File: config.mk
export PLATFORM = asap7
export DESIGN_NAME = sipo_deserializer_flat
export DESIGN_NICKNAME = d
export VERILOG_FILES = /design/src/rtl/sipo_pkg.sv /design/src/rtl/sipo_if.sv /design/src/rtl/sipo_bit_counter.sv /design/src/rtl/sipo_deserializer.sv /design/src/flat_wrapper.sv
export SDC_FILE = /design/constraint.sdc
export NUM_CORES = 1
export LEC_CHECK = 0
export BUFFER_PORTS_ARGS = -buffer_cell BUFx4_ASAP7_75t_R
export CAP_MARGIN = 10
export CORE_UTILIZATION = 50
export CORNER = WC
export DETAILED_ROUTE_END_ITERATION = 8
export GPL_TIMING_DRIVEN = 1
export PLACE_DENSITY = 0.74
export SETUP_SLACK_MARGIN = 2.0
export SLEW_MARGIN = 20
export SYNTH_ARGS = -nofsm -noshare
export SYNTH_HDL_FRONTEND = slang
export SYNTH_HIERARCHICAL = 1
export SYNTH_MINIMUM_KEEP_SIZE = 0
export SYNTH_SLANG_ARGS = --single-unit
File: constraint.sdc
# times in ps, capacitances in fF
create_clock -name clk -period 700 [get_ports clk]
set_clock_uncertainty 10 [all_clocks]
set_input_delay 210 -clock clk [delete_from_list [all_inputs] [get_ports clk]]
set_output_delay 210 -clock clk [all_outputs]
set_load 1 [all_outputs]
File: src/rtl/sipo_pkg.sv
// Shared types and constants for the serial-to-parallel receiver.
// Holds the receive FSM state encoding and the bit-order selector values.
package sipo_pkg;

    typedef enum logic {
        IDLE  = 1'b0,
        SHIFT = 1'b1
    } rx_state_t;

    localparam bit LSB_ORDER = 1'b0;
    localparam bit MSB_ORDER = 1'b1;

    function automatic int cnt_width(input int width);
        return (width > 1) ? $clog2(width) : 1;
    endfunction

endpackage

File: src/rtl/sipo_if.sv
// Serial input side and parallel valid/ready output side of the receiver.
// The receiver takes the slave view; the stream source/consumer takes the master view.
interface sipo_if #(
    parameter int WIDTH = 4
);
    import sipo_pkg::*;

    localparam int CW = cnt_width(WIDTH);

    logic             serial;
    logic             serial_valid;
    logic             align;
    logic [WIDTH-1:0] parallel_out;
    logic             parallel_valid;
    logic             parallel_ready;
    logic             overrun;
    logic [CW-1:0]    bit_cnt;

    modport slave (
        input  serial,
        input  serial_valid,
        input  align,
        input  parallel_ready,
        output parallel_out,
        output parallel_valid,
        output overrun,
        output bit_cnt
    );

    modport master (
        output serial,
        output serial_valid,
        output align,
        output parallel_ready,
        input  parallel_out,
        input  parallel_valid,
        input  overrun,
        input  bit_cnt
    );

endinterface

File: src/rtl/sipo_bit_counter.sv
// Modulo-WIDTH bit counter: align restarts the frame, serial_valid advances it,
// tc flags the bit that completes a word (suppressed when align is present).
module sipo_bit_counter
    import sipo_pkg::*;
#(
    parameter int WIDTH = 4,
    parameter int CW    = cnt_width(WIDTH)
) (
    input  logic          clk,
    input  logic          rst,
    input  logic          clear,
    input  logic          en,
    output logic [CW-1:0] cnt,
    output logic          tc
);

    localparam logic [CW-1:0] LAST = CW'(WIDTH - 1);

    assign tc = en && !clear && (cnt == LAST);

    // A bit arriving with align is the first bit of the new frame.
    always_ff @(posedge clk) begin
        if (!rst) begin
            cnt <= '0;
        end else if (clear) begin
            cnt <= en ? CW'(1) : '0;
        end else if (en) begin
            cnt <= tc ? '0 : cnt + CW'(1);
        end
    end

endmodule

File: src/rtl/sipo_deserializer.sv
// Reassembles the 1-bit piso stream into WIDTH-bit words and offers each word
// on a valid/ready handshake one cycle after its last bit, with sticky overrun.
module sipo_deserializer
    import sipo_pkg::*;
#(
    parameter int WIDTH     = 4,
    parameter bit MSB_FIRST = MSB_ORDER
) (
    input  logic  clk,
    input  logic  rst,
    sipo_if.slave bus
);

    localparam int CW = cnt_width(WIDTH);

    rx_state_t        state;
    logic [WIDTH-1:0] shreg;
    logic [WIDTH-1:0] shreg_base;
    logic [WIDTH-1:0] shreg_next;
    logic [CW-1:0]    cnt;
    logic             tc;
    logic             done_q;
    logic [WIDTH-1:0] pout;
    logic             pvalid;
    logic             ovr;

    sipo_bit_counter #(
        .WIDTH (WIDTH)
    ) u_cnt (
        .clk   (clk),
        .rst   (rst),
        .clear (bus.align),
        .en    (bus.serial_valid),
        .cnt   (cnt),
        .tc    (tc)
    );

    // A new frame starts from a clean register so no stale bits leak into it.
    always_comb begin
        shreg_base = (bus.align || state == IDLE) ? '0 : shreg;
        shreg_next = shreg_base;
        if (MSB_FIRST == MSB_ORDER) begin
            shreg_next = {shreg_base[WIDTH-2:0], bus.serial};
        end else begin
            shreg_next = {bus.serial, shreg_base[WIDTH-1:1]};
        end
    end

    always_ff @(posedge clk) begin
        if (!rst) begin
            state  <= IDLE;
            shreg  <= '0;
            done_q <= 1'b0;
        end else begin
            done_q <= tc;
            if (bus.align) begin
                state <= bus.serial_valid ? SHIFT : IDLE;
                shreg <= bus.serial_valid ? shreg_next : '0;
            end else if (bus.serial_valid) begin
                state <= tc ? IDLE : SHIFT;
                shreg <= shreg_next;
            end
        end
    end

    // shreg still holds the finished word here even if the next frame's first bit lands now.
    always_ff @(posedge clk) begin
        if (!rst) begin
            pout   <= '0;
            pvalid <= 1'b0;
            ovr    <= 1'b0;
        end else if (done_q) begin
            if (!pvalid || bus.parallel_ready) begin
                pout   <= shreg;
                pvalid <= 1'b1;
            end else begin
                ovr <= 1'b1;
            end
        end else if (pvalid && bus.parallel_ready) begin
            pvalid <= 1'b0;
        end
    end

    assign bus.parallel_out   = pout;
    assign bus.parallel_valid = pvalid;
    assign bus.overrun        = ovr;
    assign bus.bit_cnt        = cnt;

endmodule

File: src/flat_wrapper.sv
// flat-port wrapper written by rule: the top's interface ports become plain ports
module sipo_deserializer_flat import sipo_pkg::*;
#(
    parameter int WIDTH     = 4,
    parameter bit MSB_FIRST = MSB_ORDER
)
  (clk, rst, bus_serial, bus_serial_valid, bus_align, bus_parallel_ready, bus_parallel_out, bus_parallel_valid, bus_overrun, bus_bit_cnt);
  sipo_if #(.WIDTH(WIDTH)) bus_i ();
  input  logic clk;
  input  logic rst;
  input wire logic [$bits(bus_i.serial)-1:0] bus_serial;
  input wire logic [$bits(bus_i.serial_valid)-1:0] bus_serial_valid;
  input wire logic [$bits(bus_i.align)-1:0] bus_align;
  input wire logic [$bits(bus_i.parallel_ready)-1:0] bus_parallel_ready;
  output wire logic [$bits(bus_i.parallel_out)-1:0] bus_parallel_out;
  output wire logic [$bits(bus_i.parallel_valid)-1:0] bus_parallel_valid;
  output wire logic [$bits(bus_i.overrun)-1:0] bus_overrun;
  output wire logic [$bits(bus_i.bit_cnt)-1:0] bus_bit_cnt;
  assign bus_i.serial = bus_serial;
  assign bus_i.serial_valid = bus_serial_valid;
  assign bus_i.align = bus_align;
  assign bus_i.parallel_ready = bus_parallel_ready;
  assign bus_parallel_out = bus_i.parallel_out;
  assign bus_parallel_valid = bus_i.parallel_valid;
  assign bus_overrun = bus_i.overrun;
  assign bus_bit_cnt = bus_i.bit_cnt;
  sipo_deserializer #(.WIDTH(WIDTH), .MSB_FIRST(MSB_FIRST)) u_core (.clk(clk), .rst(rst), .bus(bus_i));
endmodule
==> impl_metrics.ini, run 1 <==
[die]
io_pins = 14
core_sq_um = 17.28
initial_core_util = 0.5367
die_w_um = 6.306
die_h_um = 6.306
die_area_sq_um = 39.77
core.rowCount = 15

[clocking]
ctsResizeCount = 0
clockBufferDepth = 2
cts_max_level = 1
clk_pin_slew_ps = 40
cts_hold_buf = 0
clkLatencyLatePin_ps = 62
cts.sinks = 14
post-cts-setup-buffer-count = 0
numCtsBuffers = 3
cts_tree = done
clockRootBuffer = BUFx2

[final_layout]
final_area_sq_um = 11.23
layout-drive-gt1-share = 0.3636
antennaDiodeCount = 0
fillers = 98
nNetsFinal = 95
area_growth_pct = 21.07

[global_routing]
grt_max_degree = 12
grt.total_usage = 0.04438
grt_pass1_wl_um = 230
grt_pass1_vias = 576
overflow = 0

[worst_setup_path]
cp-start-kind = flip-flop
crit_path_end_kind = primary output
cpPeakStageDelay_ps = 117
cp.required_ps = 480
timing.rr.end = u_core/state$_SDFFE_PN0P_
ff2ff_setup_slack_ps = 443
crit_chain = INVx4 > BUFx4
crit_arrival_ps = 240
critPathMaxFanout = 5
cpMaxStageDelayCell = DFFHQNx1
crit_type = flip-flop to primary output
r2r-start = u_core/u_cnt/cnt[0]$_SDFFE_PN0P_
reg2regPathDepth = 4

[synthesis]
ys_types = 17
synth_area_sq_um = 9.273
syn_area_per_cell_sq_um = 0.1236
ys_seq_area_frac = 0.4403
ys_ff_latch = 14
syn_nets = 81
synthTopCellsByArea = DFFHQNx1 44%, OR3x1 11%, INVx1 8.5%
yosysWarnings = 34
yosysTopAreaCellShare = 0.4403
synth_top_area_cell = DFFHQNx1
synth_cells = 75

[timing]
hold_viol_final = 0
rsz0062_at_grt = no
slew_violations = 0
max_freq_mhz = 2173
worst_hold_slack_ps = 68.51
worst_slew_pin_slew_ps = 90.75
finalCritPeriodShare = 0.6575
post-route-min-period_ps = 460.3
finalSetupViolCount = 0
setup_ws_ps = 239.7
relSlewSlack = 0.7164
setup_tns_ps = 0

[outcome]
run_status = completed

[routing]
drc_errors = 0
dr.pass1.iters = 1
via_count = 635
vias_per_cell = 5.381
wl_m4_um = 10
dr_wl_m3_um = 56
drt-m2-wl_um = 53
wl_per_cell_um = 1.093
ant_nets = 0
drt_iter0_drc = 0
wl_um = 129

[min_path]
worstHoldStart = u_core/bus.overrun$_SDFFE_PN0P_
hold_path_end = u_core/bus.overrun$_SDFFE_PN0P_
hp-class = flip-flop to flip-flop
holdPathStages = 1

[placement]
hpwl_um = 104.5
place_congestion = 0.4813
dpl_cell_area_sq_um = 10.89
io_buffers = 13
dp_slack_ps = 285.2

[pwr]
power_uw = 33.44
leakage_uw = 0.1535
power_density_nw_per_um2 = 2979
ir_drop_mv = 0.8636

[run]
maxCapViolCount = 0
-- cell families after synthesis --
kind of cell,after synthesis,share of synthesized area
buffers and inverters,24,0.1635
AOI/OAI and AO/OA,15,0.1777
and+or+nand+nor,22,0.2186
DFF,14,0.4403
-- cells in the mapped netlist --
| master | number |
|---|---|
| NOR2x2 | 1 |
| OA21x2 | 3 |
| AND4x2 | 1 |
| NOR2x1 | 1 |
| INVx1 | 18 |
| OR3x1 | 12 |
| OR2x2 | 3 |
| BUFx6f | 4 |
| AOI21x1 | 6 |
| INVx2 | 1 |
| NAND2x1 | 2 |
| AND2x2 | 1 |
| AO21x1 | 2 |
| INVx4 | 1 |
| DFFHQNx1 | 14 |
| OR4x1 | 1 |
| OA211x2 | 4 |
-- state kept, by name, indices dropped and copies added, names as in the netlist --
name,flops
u_core/bus.overrun,1
u_core/bus.parallel_out,4
u_core/bus.parallel_valid,1
u_core/done_q,1
u_core/shreg,4
u_core/state,1
u_core/u_cnt/cnt,2
-- cells in the final DEF, fill, tap and decap left out, types with 2 or more instances in the layout --
cell	instances
BUFx4	13
DFFHQNx1	14
AO21x1	2
AOI21x1	6
OR2x2	3
OA21x2	3
NAND2x1	2
BUFx2	3
INVx1	18
OR3x1	12
OA211x2	4
-- report_power, final --
part | total [uW] | internal, uW | switching (uW) | leakage (uW)
clock | 11.4 | 5.45 | 5.97 | 0.00471
combinational | 2.81 | 1.33 | 1.37 | 0.113
sequential | 19.2 | 18.8 | 0.369 | 0.0361
total | 33.4 | 25.6 | 7.71 | 0.154
-- how the worst max path moves through the flow --
| stage | start | to | slack, ps | cells after the start |
|---|---|---|---|---|
| 2_1_floorplan | bus_parallel_ready | u_core/bus.parallel_out[0]$_SDFFE_PN0P_ | 330 | 4 |
| 6_report | u_core/u_cnt/cnt[0]$_SDFFE_PN0P_ | bus_bit_cnt[0] | 240 | 2 |
| 3_5_place_dp | bus_serial_valid | u_core/state$_SDFFE_PN0P_ | 285 | 6 |
| 5_1_grt | u_core/u_cnt/cnt[0]$_SDFFE_PN0P_ | bus_bit_cnt[0] | 232 | 2 |
| 3_3_place_gp | bus_serial_valid | u_core/done_q$_SDFF_PN0_ | 287 | 5 |
| 4_1_cts | u_core/u_cnt/cnt[0]$_SDFFE_PN0P_ | bus_bit_cnt[0] | 239 | 2 |
-- routing by layer --
metal | track usage | up-vias | share of wire
M7 | 0 | - | 0
M6 | 0 | 0 | 0
M5 | 0.03267 | 0 | 0.070
M4 | 0.01546 | 11 | 0.078
M3 | 0.07819 | 31 | 0.43
M2 | 0.09387 | 332 | 0.41
M1 | - | 261 | -
-- critical path: cells and delay by family, from the launching register on --
family / cells / cell delay [ps]
buffers and inverters: 2 / 61
flip-flops: 1 / 117
-- final cells by class --
class | instances | area, sq um | area share
flip-flops and latches | 14 | 4.082 | 0.3636
well taps | 30 | 0.8748 | 0.07792
repair buffers | 13 | 1.327 | 0.1182
clock buffers | 4 | 0.3353 | 0.02987
multi-input cells | 37 | 3.674 | 0.3273
inverters | 20 | 0.9331 | 0.08312
-- stage by stage --
step,instances,utilization
after detailed placement,114,0.6304
after CTS,118,0.6498
after floorplan,75,-
after global routing,118,0.6498
after global placement,114,0.6304
final,118,0.6498
Power figures use the tool's default switching activity.
==> run 2: changes to the inputs <==
--- a/config.mk
+++ b/config.mk
@@ -5,6 +5,7 @@
 export SDC_FILE = /design/constraint.sdc
 export NUM_CORES = 1
 export LEC_CHECK = 0
+export ABC_AREA = 1
 export BUFFER_PORTS_ARGS = -buffer_cell BUFx4_ASAP7_75t_R
 export CAP_MARGIN = 10
 export CORE_UTILIZATION = 50
==> constraint.sdc (replaced) <==
# times in ps, capacitances in fF
create_clock -name clk -period 450 [get_ports clk]
set_clock_uncertainty 10 [all_clocks]
set_input_delay 135 -clock clk [delete_from_list [all_inputs] [get_ports clk]]
set_output_delay 135 -clock clk [all_outputs]
set_load 1 [all_outputs]
==> run 2 against run 1 <==
Largest cell class is now multi-input combinational cells; setup slack got worse by 180 ps; sequential share of layout area is 3.7 points lower; total power rose by 61%; routed wire length unchanged; utilization up 0.34 points; sequential cell count is the same; clock power rose by 58%; critical path type unchanged; first-iteration DRC count unchanged.
==> impl_metrics.ini, run 2 <==
[final_layout]
layout.cells.non_filler = 124
final_area_sq_um = 12.50
layout_commonest_cell = DFFHQNx1
antennaDiodeCount = 0
seqCellArea_sq_um = 4.082
fillers = 101
area_growth_pct = 23.66
layout-drive-gt1-share = 0.3804
layout_common_cells = 14 x DFFHQNx1, 13 x BUFx4, 13 x INVx1, 8 x OAI21x1, 7 x AOI21x1
nNetsFinal = 99
multi_input_area_sq_um = 4.957

[worst_setup_path]
cp.required_ps = 305
crit_path_end_kind = primary output
timing.rr.end = u_core/bus.parallel_out[2]$_SDFFE_PN0P_
crit_arrival_ps = 241
crit_type = flip-flop to primary output
ff2ff_setup_slack_ps = 197
reg2regPathDepth = 3
r2r-start = u_core/bus.parallel_valid$_SDFFE_PN0P_
critPathMaxFanout = 4
cp-start-kind = flip-flop

[routing]
drt-m2-wl_um = 55
wl_per_cell_um = 1.040
dr.pass1.iters = 1
drc_errors = 0
top_layer = M5
via_count = 592
drt_iter0_drc = 0
ant_nets = 0
vias_per_cell = 4.774
dr_wl_m3_um = 57
wl_m4_um = 9
wl_um = 129

[synthesis]
synthTopCellsByArea = DFFHQNx1 40%, OAI21x1 9.2%, AOI21x1 8.1%
synthArstFlopShare = 0
syn_nets = 83
synth_cells = 77
synthTopCellsByCount = 14 x DFFHQNx1, 13 x INVx1, 8 x OAI21x1, 7 x AOI21x1
synth_most_common_cell = DFFHQNx1
synth_top_area_cell = DFFHQNx1
ys_ff_latch = 14
synthFlopType = DFFHQNx1
yosysTopAreaCellShare = 0.4040
synth_area_sq_um = 10.10
yosysWarnings = 34
ys_seq_area_frac = 0.4040
syn_area_per_cell_sq_um = 0.1312
ys_types = 19

[global_routing]
grt.total_usage = 0.04459
grt_pass1_wl_um = 237
grt_pass1_vias = 615
grt_max_degree = 15
overflow = 0

[timing]
setup_ws_ps = 64.20
hold_viol_final = 0
post-route-min-period_ps = 385.8
max_freq_mhz = 2592
worst_slew_pin_slew_ps = 106.3
finalCritPeriodShare = 0.8573
finalSetupViolCount = 0
relSlewSlack = 0.6677
slew_violations = 0
setup_tns_ps = 0
rsz0062_at_grt = no

[placement]
dp_slack_ps = 119.2
dpl_cell_area_sq_um = 12.16
dp.cells = 120
io_buffers = 13
place_congestion = 0.4673
hpwl_um = 102.6

[clocking]
cts_tree = done
clkLatencyLatePin_ps = 63
post-cts-setup-buffer-count = 0
clockBufferDepth = 2
numCtsBuffers = 3
cts_hold_buf = 0
clockRootBuffer = BUFx2
cts.sinks = 14
ctsResizeCount = 0
cts_max_level = 1
clk_pin_slew_ps = 41

[outcome]
run_status = completed

[die]
core_sq_um = 19.13
die_area_sq_um = 42.19
core.rowCount = 16
die_h_um = 6.495
io_pins = 14
die_w_um = 6.495
initial_core_util = 0.5282

[pwr]
power_uw = 53.85
leakage_uw = 0.1649
ir_drop_mv = 1.729
power_density_nw_per_um2 = 4310

[run]
maxCapViolCount = 0

[min_path]
holdPathStages = 1
hp-class = flip-flop to flip-flop
hold_path_end = u_core/bus.overrun$_SDFFE_PN0P_
worstHoldStart = u_core/bus.overrun$_SDFFE_PN0P_
run 2: final cells by class:
| type | count | area share |
|---|---|---|
| Clock buffer | 4 | 0.02684 |
| Tap cell | 32 | 0.07468 |
| Timing Repair Buffer | 13 | 0.1062 |
| Multi-Input combinational cell | 44 | 0.3967 |
| Inverter | 17 | 0.06884 |
| Sequential cell | 14 | 0.3267 |
run 2: logic make-up after synthesis:
| family | Yosys count | synth area share |
|---|---|---|
| AO/OA/AOI/OAI | 16 | 0.1833 |
| buffers and inverters | 19 | 0.1053 |
| flip-flops | 14 | 0.4040 |
| AND/OR/NAND/NOR | 28 | 0.3074 |
run 2: how the worst max path moves through the flow:
| stage | startpoint | end | cells past startpoint |
|---|---|---|---|
| finish | u_core/u_cnt/cnt[0]$_SDFFE_PN0P_ | bus_bit_cnt[0] | 2 |
| CTS | u_core/u_cnt/cnt[0]$_SDFFE_PN0P_ | bus_bit_cnt[0] | 2 |
| global placement | bus_align | u_core/state$_SDFFE_PN0P_ | 6 |
| detailed placement | bus_align | u_core/state$_SDFFE_PN0P_ | 6 |
| floorplan | bus_serial_valid | u_core/shreg[1]$_SDFFE_PN0P_ | 3 |
| global route | u_core/u_cnt/cnt[0]$_SDFFE_PN0P_ | bus_bit_cnt[0] | 2 |
run 2: per-layer routing:
metal  global-route usage  vias up
M7                      0        -
M5                0.02869        0
M1                      -      267
M2                0.09231      298
M4                0.02000       10
M6                      0        0
M3                0.08040       17
run 2: worst max-delay path: stages (launching register included):
cell      delay [ps]
DFFHQNx1         108
INVx5             24
BUFx4             44
run 2: power breakdown:
group	total (uW)	internal, uW	switching [uW]
logic	6.12	2.32	3.67
clock network	18.0	8.48	9.53
registers	29.7	29.2	0.439
total	53.8	40.0	13.6
run 2: metrics by stage:
step	util	hold WS (ps)
floorplan	-	66.33
global placement	0.6357	68.67
detailed placement	0.6357	70.08
CTS	0.6532	69.94
global route	0.6532	72.19
finish	0.6532	68.66
==> run 3: changes to the inputs <==
--- a/config.mk
+++ b/config.mk
@@ -5,13 +5,13 @@
 export SDC_FILE = /design/constraint.sdc
 export NUM_CORES = 1
 export LEC_CHECK = 0
-export ABC_AREA = 1
+export ABC_AREA = 0
 export BUFFER_PORTS_ARGS = -buffer_cell BUFx4_ASAP7_75t_R
 export CAP_MARGIN = 10
 export CORE_UTILIZATION = 50
 export CORNER = WC
 export DETAILED_ROUTE_END_ITERATION = 8
-export GPL_TIMING_DRIVEN = 1
+export GPL_TIMING_DRIVEN = 0
 export PLACE_DENSITY = 0.74
 export SETUP_SLACK_MARGIN = 2.0
 export SLEW_MARGIN = 20
==> run 3 against run 2 <==
Die area decreased by 5.7%; worst hold slack got worse by 0.86 ps; non-clock buffer count increased by 4; combinational power decreased by 28%; sequential share of layout area increased by 1.9 points; global-route usage increased by 0.10 points; via count increased by 5.6%.
==> impl_metrics.ini, run 3 (synthesis results as in run 1) <==
[final_layout]
final_area_sq_um = 11.81
seqCellArea_sq_um = 4.082
nNetsFinal = 99
area_growth_pct = 27.36
fillers = 95
multi_input_area_sq_um = 3.674
layout_common_cells = 18 x INVx1, 14 x DFFHQNx1, 13 x BUFx4, 12 x OR3x1, 6 x AOI21x1
layout_commonest_cell = INVx1
antennaDiodeCount = 0
layout-drive-gt1-share = 0.3913

[pwr]
p_switching_uw = 12.00
switching_share = 0.2307
power_density_nw_per_um2 = 4403
leakage_uw = 0.1801
power.internal_uw = 39.82
ir_drop_mv = 1.610
combPwrFrac = 0.084
seq_power_share = 0.574
power_uw = 52.00
clock_power_share = 0.342

[clocking]
cts_max_level = 1
clkLatencyLatePin_ps = 63
numCtsBuffers = 3
clk_pin_slew_ps = 41
clockBufferDepth = 2
post-cts-setup-buffer-count = 0
clockRootBuffer = BUFx2
cts_tree = done
cts_hold_buf = 0
ctsResizeCount = 0
cts.sinks = 14

[timing]
hold_viol_final = 0
finalCritPeriodShare = 0.8611
finalSetupViolCount = 0
slew_violations = 0
max_freq_mhz = 2581
rsz0062_at_grt = no
relSlewSlack = 0.7130
setup_tns_ps = 0
post-route-min-period_ps = 387.5
worst_slew_pin_slew_ps = 91.84

[outcome]
run_status = completed

[global_routing]
overflow = 0
grt_max_degree = 12
grt_pass1_vias = 598
grt.total_usage = 0.04561
grt_pass1_wl_um = 230

[min_path]
holdPathStages = 1
hp-class = flip-flop to flip-flop

[routing]
vias_per_cell = 5.123
drt_iter0_drc = 5
wl_per_cell_um = 1.107
drc_errors = 0
via_count = 625
dr.pass1.iters = 2
wl_um = 135
ant_nets = 0

[worst_setup_path]
reg2regPathDepth = 4
cp-start-kind = flip-flop
crit_arrival_ps = 243
crit_path_end_kind = primary output
crit_type = flip-flop to primary output
critPathMaxFanout = 5
cp.required_ps = 305

[run]
maxCapViolCount = 0

[die]
core_sq_um = 17.28
io_pins = 14
die_h_um = 6.306
die_area_sq_um = 39.77
die_w_um = 6.306
initial_core_util = 0.5367
core.rowCount = 15

[placement]
place_congestion = 0.4832
dpl_cell_area_sq_um = 11.47
hpwl_um = 112
io_buffers = 13
## run 3: stage by stage
step / setup slack [ps] / hold slack [ps] / instances / utilization
finish: 62.49 / 67.80 / 122 / 0.6835
global route: 54.65 / 72.18 / 122 / 0.6835
CTS: 62.75 / 69.22 / 122 / 0.6835
detailed placement: 106.2 / 69.60 / 118 / 0.6641
global placement: 108.3 / 68.81 / 118 / 0.6641
floorplan: 154.7 / 66.29 / 75 / -
## run 3: power groups by stage
stage | clock network, uW | logic, uW | registers, uW
2_1_floorplan | 0 | 2.12 | 31.0
3_3_place_gp | 0 | 4.33 | 31.0
3_5_place_dp | 0 | 4.41 | 31.0
4_1_cts | 18.2 | 4.40 | 29.8
5_1_grt | 19.1 | 4.57 | 29.9
6_report | 17.8 | 4.38 | 29.8
## run 3: final timing paths
check	to	slack [ps]	from
worst max register to register	u_core/bus.parallel_out[0]$_SDFFE_PN0P_	170	u_core/bus.parallel_valid$_SDFFE_PN0P_
worst max-delay path	bus_bit_cnt[0]	62	u_core/u_cnt/cnt[0]$_SDFFE_PN0P_
worst min register to register	u_core/bus.overrun$_SDFFE_PN0P_	68	u_core/bus.overrun$_SDFFE_PN0P_
worst min-delay path	u_core/bus.overrun$_SDFFE_PN0P_	68	u_core/bus.overrun$_SDFFE_PN0P_
## run 3: layer usage
| layer | wire length (um) | vias to the layer above | global-route usage | share of wire |
|---|---|---|---|---|
| M1 | - | 269 | - | - |
| M2 | 54 | 315 | 0.08619 | 0.40 |
| M3 | 62 | 29 | 0.08522 | 0.46 |
| M4 | 8 | 12 | 0.01856 | 0.059 |
| M5 | 10 | 0 | 0.03583 | 0.074 |
| M6 | 0 | 0 | 0 | 0 |
| M7 | 0 | - | 0 | 0 |
## run 3: critical path, stage by stage, from the launching register on
cell and delay (ps):
DFFHQNx1 117, INVx4 19, BUFx4 42
## run 3: area by class of cell
cell class,count,share of cell area
clock buffer,4,0.02840
tap,30,0.07407
timing repair buffer,13,0.1123
buffer,4,0.04938
inverter,20,0.07901
multi-input combinational,37,0.3111
sequential,14,0.3457
